<file path="src/rtl/mac_pkg.sv">
// Shared MAC datapath types: operand packing and streamer FSM states.
// Widths here are the defaults staged_mac and its feeders agree on.
package mac_pkg;

  localparam int MAC_DATA_WIDTH = 32;
  localparam int MAC_ACCUM_BITS = 64;

  typedef struct packed {
    logic [MAC_DATA_WIDTH-1:0] w;
    logic [MAC_DATA_WIDTH-1:0] a;
  } mac_operand_t;

  typedef enum logic [2:0] {
    ST_IDLE,
    ST_BIAS,
    ST_FETCH,
    ST_DRAIN,
    ST_DONE
  } streamer_state_t;

endpackage

</file>
<file path="src/rtl/axis_skid_buffer.sv">
// Two-entry AXI-Stream buffer; head entry drives the master outputs
// straight from flops so TVALID/TDATA never depend on TREADY.
module axis_skid_buffer #(
  parameter int DATA_W = 64,
  parameter int ID_W   = 8
) (
  input  logic              clk,
  input  logic              rst_n,
  input  logic              i_push,
  input  logic [DATA_W-1:0] i_data,
  input  logic              i_last,
  input  logic              i_user,
  input  logic [ID_W-1:0]   i_id,
  input  logic              i_tready,
  output logic              o_tvalid,
  output logic [DATA_W-1:0] o_tdata,
  output logic              o_tlast,
  output logic              o_tuser,
  output logic [ID_W-1:0]   o_tid,
  output logic [1:0]        o_count
);

  localparam int PW = DATA_W + ID_W + 2;

  logic [PW-1:0] r_p0;
  logic [PW-1:0] r_p1;
  logic          r_v0;
  logic          r_v1;
  logic [PW-1:0] w_in;
  logic          w_pop;

  assign w_in  = {i_data, i_last, i_user, i_id};
  assign w_pop = r_v0 & i_tready;

  always_ff @(posedge clk or negedge rst_n) begin
    if (!rst_n) begin
      r_p0 <= '0;
      r_p1 <= '0;
      r_v0 <= 1'b0;
      r_v1 <= 1'b0;
    end else if (w_pop) begin
      if (r_v1) begin
        r_p0 <= r_p1;
        r_v1 <= i_push;
        if (i_push) r_p1 <= w_in;
      end else begin
        r_v0 <= i_push;
        if (i_push) r_p0 <= w_in;
      end
    end else if (i_push) begin
      if (!r_v0) begin
        r_p0 <= w_in;
        r_v0 <= 1'b1;
      end else begin
        r_p1 <= w_in;
        r_v1 <= 1'b1;
      end
    end
  end

  assign o_tvalid = r_v0;
  assign {o_tdata, o_tlast, o_tuser, o_tid} = r_p0;
  assign o_count  = {r_v1, r_v0 & ~r_v1};

endmodule

</file>
<file path="src/rtl/mac_operand_streamer.sv">
// Streams {weight, activation} beats from two BRAM ports to staged_mac,
// with an optional leading bias beat and a per-job TID.
module mac_operand_streamer
  import mac_pkg::*;
#(
  parameter int DATA_WIDTH = MAC_DATA_WIDTH,
  parameter int ADDR_WIDTH = 10,
  parameter int TID_WIDTH  = 8
) (
  input  logic                    ACLK,
  input  logic                    ARESETN,
  input  logic                    CFG_START,
  input  logic [ADDR_WIDTH-1:0]   CFG_LEN,
  input  logic [ADDR_WIDTH-1:0]   CFG_W_BASE,
  input  logic [ADDR_WIDTH-1:0]   CFG_A_BASE,
  input  logic                    CFG_BIAS_EN,
  input  logic [DATA_WIDTH-1:0]   CFG_BIAS,
  input  logic [TID_WIDTH-1:0]    CFG_TID,
  output logic [ADDR_WIDTH-1:0]   W_ADDR,
  output logic [ADDR_WIDTH-1:0]   A_ADDR,
  output logic                    W_EN,
  output logic                    A_EN,
  input  logic [DATA_WIDTH-1:0]   W_RDATA,
  input  logic [DATA_WIDTH-1:0]   A_RDATA,
  output logic                    MD_AXIS_TVALID,
  input  logic                    MD_AXIS_TREADY,
  output logic [2*DATA_WIDTH-1:0] MD_AXIS_TDATA,
  output logic                    MD_AXIS_TLAST,
  output logic                    MD_AXIS_TUSER,
  output logic [TID_WIDTH-1:0]    MD_AXIS_TID,
  output logic                    BUSY,
  output logic                    DONE
);

  streamer_state_t r_state;
  streamer_state_t w_nxt;

  logic [ADDR_WIDTH-1:0] r_w_ptr;
  logic [ADDR_WIDTH-1:0] r_a_ptr;
  logic [ADDR_WIDTH-1:0] r_left;
  logic [TID_WIDTH-1:0]  r_tid;
  logic                  r_len_zero;
  logic                  r_rd_q;
  logic                  r_rd_last;
  logic                  r_busy;
  logic                  r_done;

  logic [ADDR_WIDTH-1:0]   w_left;
  logic [ADDR_WIDTH-1:0]   w_raddr_w;
  logic [ADDR_WIDTH-1:0]   w_raddr_a;
  logic [1:0]              w_count;
  logic [2:0]              w_occ;
  logic                    w_idle;
  logic                    w_start;
  logic                    w_bias_push;
  logic                    w_fetching;
  logic                    w_pop;
  logic                    w_can;
  logic                    w_issue;
  logic                    w_issue_last;
  logic                    w_push;
  logic [2*DATA_WIDTH-1:0] w_data;
  logic                    w_last;
  logic [TID_WIDTH-1:0]    w_id;

  assign w_idle      = (r_state == ST_IDLE);
  assign w_start     = CFG_START & w_idle;
  assign w_bias_push = w_start & CFG_BIAS_EN;
  assign w_fetching  = (r_state == ST_BIAS) | (r_state == ST_FETCH);
  assign w_pop       = MD_AXIS_TVALID & MD_AXIS_TREADY;

  // A read may issue only if its data is sure of a slot next cycle.
  assign w_occ = {1'b0, w_count} + {2'b00, r_rd_q} + {2'b00, w_bias_push};
  assign w_can = w_occ < (3'd2 + {2'b00, w_pop});

  assign w_left       = w_idle ? CFG_LEN : r_left;
  assign w_raddr_w    = w_idle ? CFG_W_BASE : r_w_ptr;
  assign w_raddr_a    = w_idle ? CFG_A_BASE : r_a_ptr;
  assign w_issue      = (w_start | w_fetching) & (w_left != '0) & w_can;
  assign w_issue_last = w_issue & (w_left == ADDR_WIDTH'(1));

  assign W_EN   = w_issue;
  assign A_EN   = w_issue;
  assign W_ADDR = w_issue ? w_raddr_w : '0;
  assign A_ADDR = w_issue ? w_raddr_a : '0;

  always_comb begin
    w_nxt = r_state;
    unique case (r_state)
      ST_IDLE: begin
        if (CFG_START) begin
          if (CFG_BIAS_EN)          w_nxt = ST_BIAS;
          else if (CFG_LEN != '0)   w_nxt = ST_FETCH;
          else                      w_nxt = ST_DONE;
        end
      end
      ST_BIAS: begin
        if (r_len_zero)
          w_nxt = w_pop ? ST_DONE : ST_DRAIN;
        else if ((r_left == '0) | w_issue_last)
          w_nxt = ST_DRAIN;
        else
          w_nxt = ST_FETCH;
      end
      ST_FETCH: begin
        if ((r_left == '0) | w_issue_last) w_nxt = ST_DRAIN;
      end
      ST_DRAIN: begin
        if (w_pop & MD_AXIS_TLAST) w_nxt = ST_DONE;
      end
      ST_DONE: w_nxt = ST_IDLE;
      default: w_nxt = ST_IDLE;
    endcase
  end

  always_ff @(posedge ACLK or negedge ARESETN) begin
    if (!ARESETN) begin
      r_state    <= ST_IDLE;
      r_w_ptr    <= '0;
      r_a_ptr    <= '0;
      r_left     <= '0;
      r_tid      <= '0;
      r_len_zero <= 1'b0;
      r_rd_q     <= 1'b0;
      r_rd_last  <= 1'b0;
      r_busy     <= 1'b0;
      r_done     <= 1'b0;
    end else begin
      r_state   <= w_nxt;
      r_rd_q    <= w_issue;
      r_rd_last <= w_issue_last;
      r_busy    <= (w_nxt != ST_IDLE);
      r_done    <= (w_nxt == ST_DONE);
      if (w_start) begin
        r_tid      <= CFG_TID;
        r_len_zero <= (CFG_LEN == '0);
      end
      if (w_issue) begin
        r_w_ptr <= w_raddr_w + ADDR_WIDTH'(1);
        r_a_ptr <= w_raddr_a + ADDR_WIDTH'(1);
        r_left  <= w_left - ADDR_WIDTH'(1);
      end else if (w_start) begin
        r_left  <= CFG_LEN;
      end
    end
  end

  // Bias beat enters on the START edge; BRAM data lands one cycle after issue.
  assign w_push = w_bias_push | r_rd_q;
  assign w_data = w_bias_push ? {{DATA_WIDTH{1'b0}}, CFG_BIAS}
                              : {W_RDATA, A_RDATA};
  assign w_last = w_bias_push ? (CFG_LEN == '0) : r_rd_last;
  assign w_id   = w_bias_push ? CFG_TID : r_tid;

  axis_skid_buffer #(
    .DATA_W (2*DATA_WIDTH),
    .ID_W   (TID_WIDTH)
  ) u_skid (
    .clk      (ACLK),
    .rst_n    (ARESETN),
    .i_push   (w_push),
    .i_data   (w_data),
    .i_last   (w_last),
    .i_user   (w_bias_push),
    .i_id     (w_id),
    .i_tready (MD_AXIS_TREADY),
    .o_tvalid (MD_AXIS_TVALID),
    .o_tdata  (MD_AXIS_TDATA),
    .o_tlast  (MD_AXIS_TLAST),
    .o_tuser  (MD_AXIS_TUSER),
    .o_tid    (MD_AXIS_TID),
    .o_count  (w_count)
  );

  assign BUSY = r_busy;
  assign DONE = r_done;

endmodule

</file>
<file path="config.mk">
export PLATFORM = ihp-sg13g2
export DESIGN_NAME = mac_operand_streamer
export DESIGN_NICKNAME = d
export VERILOG_FILES = /design/src/rtl/mac_pkg.sv /design/src/rtl/axis_skid_buffer.sv /design/src/rtl/mac_operand_streamer.sv
export SDC_FILE = /design/constraint.sdc
export NUM_CORES = 1
export LEC_CHECK = 0
export ABC_AREA = 1
export BUFFER_PORTS_ARGS = -buffer_cell sg13g2_buf_2
export CORE_MARGIN = 35
export CORE_UTILIZATION = 55
export CTS_BUF_LIST = sg13g2_buf_2 sg13g2_buf_4 sg13g2_buf_8
export DETAILED_ROUTE_END_ITERATION = 10
export GPL_ROUTABILITY_DRIVEN = 0
export MAX_ROUTING_LAYER = Metal4
export PLACE_DENSITY = 0.88
export SETUP_SLACK_MARGIN = 0.5
export SLEW_MARGIN = 20
export SYNTH_ARGS = -nofsm -noshare
export SYNTH_HDL_FRONTEND = slang
export SYNTH_HIERARCHICAL = 1
export SYNTH_SLANG_ARGS = --single-unit
</file>
<file path="constraint.sdc">
create_clock -name ACLK -period 1.96 [get_ports ACLK]
set_input_delay 0 -clock ACLK [delete_from_list [all_inputs] [get_ports ACLK]]
set_output_delay 0 -clock ACLK [all_outputs]
set_load 0.03 [all_outputs]
</file>
Yosys cells after proc, flatten, opt, wreduce, memory -nomap -nowiden
Cells that the tools add are included.
- add/subtract/negate cells: 6
- multiply operators: 0
- div/mod/pow operators: 0
- $lt $le $gt $ge: 1
- equality and inequality tests: 9
- shift-type cells: 0
- mux-type cells: 35
- bitwise logic cells: 13
- reductions and logical operators: 14
- operator list (cell ; count):
    74-bit two-way mux ; 9
    10-bit two-way mux ; 7
    64-bit two-way mux ; 1
    3-bit two-way mux ; 7
    10-bit by 1-bit adder with 10-bit output (second input constant) ; 2
    10-bit logical NOT ; 2
    10-bit nonzero test ; 2
    3-bit one-hot mux with 4 select lines ; 1
    10-bit by 1-bit == test with 1-bit output (second input constant) ; 1
    10-bit by 1-bit subtractor with 10-bit output (second input constant) ; 1
    1-bit two-way mux ; 9
    1-bit bitwise AND ; 8
    8-bit two-way mux ; 1
    2-bit nonzero test ; 4
    3-bit by 2-bit == test with 1-bit output (second input constant) ; 2
    2-bit by 1-bit != test with 1-bit output (second input constant) ; 2
    2-bit != test (second input constant) ; 2
    1-bit OR ; 4
    2-bit AND reduction ; 2
    4-bit AND reduction ; 1
    2-bit by 1-bit adder with 3-bit output ; 1
    2-bit by 1-bit adder with 3-bit output (first input constant) ; 1
    3-bit by 1-bit adder with 3-bit output ; 1
    3-bit by 1-bit == test with 1-bit output (second input constant) ; 1
    other kinds (6) ; 6
- flip-flop bits (word level): 196
- latch bits: 0
- RAM bits: 0
- ROM bits: 0
- output and inout bits: 99
- logic and storage cells: 92
- memories: 0

Logic depth before layout (Yosys ltp)
- depth after elaboration: 12
- gate-level depth with buffers: 14
- gate-level depth less buffers: 13

Modules after synthesis
The synthesis kept the hierarchy.
- by module, submodules not included (module ; times used ; cells an instance ; area each (um^2) ; seq. area each (um^2)):
    axis_skid_buffer ; 1 ; 883 ; 13187.1 ; 7348.3
    mac_operand_streamer ; 1 ; 564 ; 6945.4 ; 2204.5

Least setup slack after synthesis
Ideal clock, no wire load.
- kind: reg-to-reg
- from: register DONE (netlist name)
- to: register r_a_ptr[9]
- data arrival time: 1.474 ns
- required time: 1.842 ns
- path slack: 0.368 ns
- cell stages (with the launch flop): 13
- clock period less this slack: 1.592 ns
- cell sequence: dfrbpq_1 -> nor2_2 -> nand2_2 -> buf_8 -> buf_8 -> o21ai_1 -> nor2_1 -> nand3_1 -> nand2_2 -> nor2_1 -> nand3_1 -> nand2_1 -> nor2b_2
- RTL lines (item ; line ; text):
    to (signal assigned) ; mac_operand_streamer.sv:140 ; r_a_ptr <= w_raddr_a + ADDR_WIDTH'(1);
    to (decl) ; mac_operand_streamer.sv:39 ; logic [ADDR_WIDTH-1:0] r_a_ptr;

Worst setup path in the final report
- from: register r_state[1]
- to: register r_left[5]
- longest elaborated chain between the ends: 7
- elaborated cells between the ends (all ways): 16
- those cells by class: add/sub (2); order compare (1); eq/ne (2); mux (2); bitwise (6); reduce/logical (3)
- RTL lines (item ; line ; text):
    from (decl) ; mac_operand_streamer.sv:35 ; streamer_state_t r_state;
    from (signal assigned) ; mac_operand_streamer.sv:129 ; r_state <= w_nxt;
    3-bit logical NOT ; mac_operand_streamer.sv:66 ; assign w_idle = (r_state == ST_IDLE);
    1-bit bitwise AND ; mac_operand_streamer.sv:67 ; assign w_start = CFG_START & w_idle;
    1-bit bitwise AND ; mac_operand_streamer.sv:68 ; assign w_bias_push = w_start & CFG_BIAS_EN;
    3-bit by 1-bit adder with 3-bit output ; mac_operand_streamer.sv:73 ; assign w_occ = {1'b0, w_count} + {2'b00, r_rd_q} + {2'b00, w_bias_push};
    3-bit < comparator ; mac_operand_streamer.sv:74 ; assign w_can = w_occ < (3'd2 + {2'b00, w_pop});
    1-bit bitwise AND ; mac_operand_streamer.sv:79 ; assign w_issue = (w_start | w_fetching) & (w_left != '0) & w_can;
    10-bit two-way mux / 2-bit nonzero test (equally long branches) ; -- ;
    to (signal assigned) ; mac_operand_streamer.sv:141 ; r_left <= w_left - ADDR_WIDTH'(1);
    to (decl) ; mac_operand_streamer.sv:40 ; logic [ADDR_WIDTH-1:0] r_left;
Several ways; a longest one is shown, not always the timed one.
A chain may end at the register's enable or synchronous reset.

==> results_dict.tcl <==
set metrics [dict create \
    status "finished, violations left" \
    violations "max-fanout violations" \
    cp_max_fo 7 \
    via_count 13401 \
    synth_cell_types 29 \
    layout-drive-gt1-share_pct 30.1 \
    holdCritStartpoint "CFG_BIAS[19]" \
    powerDensity_nw_per_um2 852 \
    synth_cells 1447 \
    viasPerCell 6.57 \
    syn_area_per_cell_sq_um 13.9 \
    hold_class "in2reg" \
    netlist_area_sq_um 20100 \
    drcViolationCount 0 \
    synth-seq-cells 195 \
    fillers 1051 \
    drv_fanout 1 \
    ff2ff_setup_slack_ns 0.06 \
    antenna_found_initial 0 \
    grt_max_degree 17 \
    maxSlewViolCount 0 \
    wire_per_inst_microns 33.5 \
    dieArea_sq_um 68300 \
    dominantRegCellSynth "dfrbpq_1" \
    ioPinCount 238 \
    hold_viol 0 \
    post-route-period-util_pct 96.8 \
    min_delay_worst_endpoint "u_skid/r_p1[29]" \
    ir_drop_uv 18000 \
    finalSetupViolCount 0 \
    synth_nets 1586 \
    p_leak_nw 740 \
    seq_area_sq_um 9560 \
    first_pass_iters 5 \
    routed_wl_mm 68.3 \
    drtAntennaViolNets 0 \
    drv_cap 0 \
    seq_area_frac_synth_pct 47.4 \
    setup_slack_ns 0.0620 \
    crit_slowest_cell "dfrbpq_2" \
    cp_cell_sequence "nor3_2 > buf_1 > buf_1 > buf_1 > nand3_1 > buf_1 > nand2_1 > nand2_1 > nand2_2 > nor2_2 > nand2_2 > buf_8 > buf_4 > buf_8 > buf_8 > buf_8 > a21oi_1 > a21oi_2 > o21ai_1" \
    fp.dieH_microns 261 \
    core_sq_um 35400 \
    groute.usage.overall_pct 14.4 \
    fin_nets 2176 \
    insertion_delay_ns 0.31 \
    grt_pass1_vias 11411 \
    end_kind "register" \
    rr_endpoint "r_left[5]" \
    cts_made_buffers 49 \
    first_iter_violations 1366 \
    min_period_ns 1.90 \
    required_ns 2.13 \
    syn_to_final_growth_pct 45.7 \
    die_x_microns 261 \
    reg2reg_from "r_state[1]" \
    taps 0 \
    critPathLaunch "r_state[1]" \
    tightest_slew_ns 0.406 \
    rsz0062_at_grt "yes" \
    r2r_cells 19 \
    hold_depth 4 \
    dpl.hpwl_mm 37.4 \
    cts.path.max_buffers 3 \
    start_util_pct 56.9 \
    multiInputGateArea_sq_um 8450 \
    fin_skew_ns 0.0102 \
    slew_headroom_pct 83.8 \
    start_kind "register" \
    cts_tree "done" \
    setup_tns_ns 0 \
    insertedDiodeCount 0 \
    num_rows 49 \
    ys_warn_count 4 \
    cts-root-buf "buf_8" \
    io_buffers 237 \
    overflow 0 \
    pre_cts_ws_ns 0.107 \
    grt_pass1_wl_mm 83.9 \
    cts.sinks 195 \
    clkTransAtPathRegs_ns 0.03 \
    critPathMaxStageDelay_ns 0.22 \
    fmax_ghz 0.527 \
    crit_arrival_ns 2.07 \
    timing_worst_setup_path_type "reg2reg" \
    htree_num_levels 5 \
]
[cell type report]
class                           instances  area share (%)
Sequential cell                       195            32.6
Timing Repair Buffer                  621            30.0
Multi-Input combinational cell        940            28.8
Inverter                              230            4.51
Clock buffer                           50            3.97
Clock inverter                          3          0.0557
[through the flow]
step	std cells	power [mW]	utilization [%]	cell area (sq um)	hold slack, ns
2_1_floorplan	1447	14.2	-	20100	0.0970
3_3_place_gp	1766	15.7	62.6	22200	0.184
3_5_place_dp	1766	16.0	62.6	22200	0.191
4_1_cts	1969	21.0	74.3	26300	0.000224
5_1_grt	2039	26.0	82.9	29300	0.00400
6_report	2039	25.0	82.9	29300	0.0106
[flip-flops by register name, summed over array words and instances (netlist names), 2 cells and up]
signal and flops:
u_skid/r_p0 74, r_left 10, r_state 2, r_tid 8, r_w_ptr 10, r_a_ptr 10
u_skid/r_p1 74
[worst max path at each step]
stage / slack [ns] / to / depth (start not counted)
final: 0.06 / r_left[5] / 19
after detailed placement: 0.11 / u_skid/r_p0[50] / 10
after floorplan: 0.45 / r_a_ptr[0] / 11
after CTS: 0.30 / W_ADDR[0] / 13
after global routing: 0.02 / r_w_ptr[9] / 18
after global placement: 0.23 / u_skid/r_p0[50] / 10
[Yosys cell counts, types with 18 or more instances]
master / count / share of area, %
o21ai_1: 126 / 5.7
dfrbpq_1: 195 / 47
nand3_1: 110 / 5.0
nand2_1: 487 / 18
buf_8: 33 / 3.9
nor2_1: 55 / 2.0
buf_1: 18 / 0.65
buf_4: 22 / 1.6
inv_1: 226 / 6.1
a21oi_1: 41 / 1.8
nor2b_1: 36 / 1.6
mux2_1: 32 / 2.9
[power breakdown]
part	total (mW)	switching [mW]	internal [mW]
sequential	8.88	0.783	8.10
combinational	13.0	6.82	6.22
clock	3.08	1.23	1.85
total	25.0	8.83	16.2
[kinds of logic after synthesis]
family                    Yosys count  synth area share [%]
muxes                              32                  2.88
buffers and inverters             312                  12.9
DFF                               195                  47.4
AOI/OAI and AO/OA                 171                  7.76
and+or+nand+nor                   733                  28.7
xor gates and xnor gates            4                 0.288
[repair_timing]
action / 4_1_cts / 5_1_grt
gates resized for setup: 238 / 291
pin swaps: 47 / 98
setup buffers: 86 / 66
cloned: 0 / 0
hold buffers: 64 / 4
setup endpoints to repair: 204 / 203
hold endpoints to repair: 68 / 3
[critical path, delay by kind of cell, from the launching register on]
| kind | cells | cell delay, ns |
|---|---|---|
| flops | 1 | 0.22 |
| simple gates | 7 | 0.57 |
| buf+inv | 9 | 0.72 |
| compound gates | 3 | 0.24 |
[cells in the final DEF (no fill, tap or decap), drive strengths merged, types with 32 or more instances in the layout]
master / count
a21oi: 42
buf: 603
dfrbpq: 195
dlygate4sd3: 68
inv: 233
mux2: 32
nand2: 496
nand3: 110
nor2: 58
nor2b: 39
o21ai: 126
[layer usage]
layer	wire length [microns]	GRT usage (%)
Metal2	33400	26.6
Metal3	25600	14.9
Metal4	9300	1.66
Metal5	0	-
Note: power is estimated with default switching activity, not from simulation.
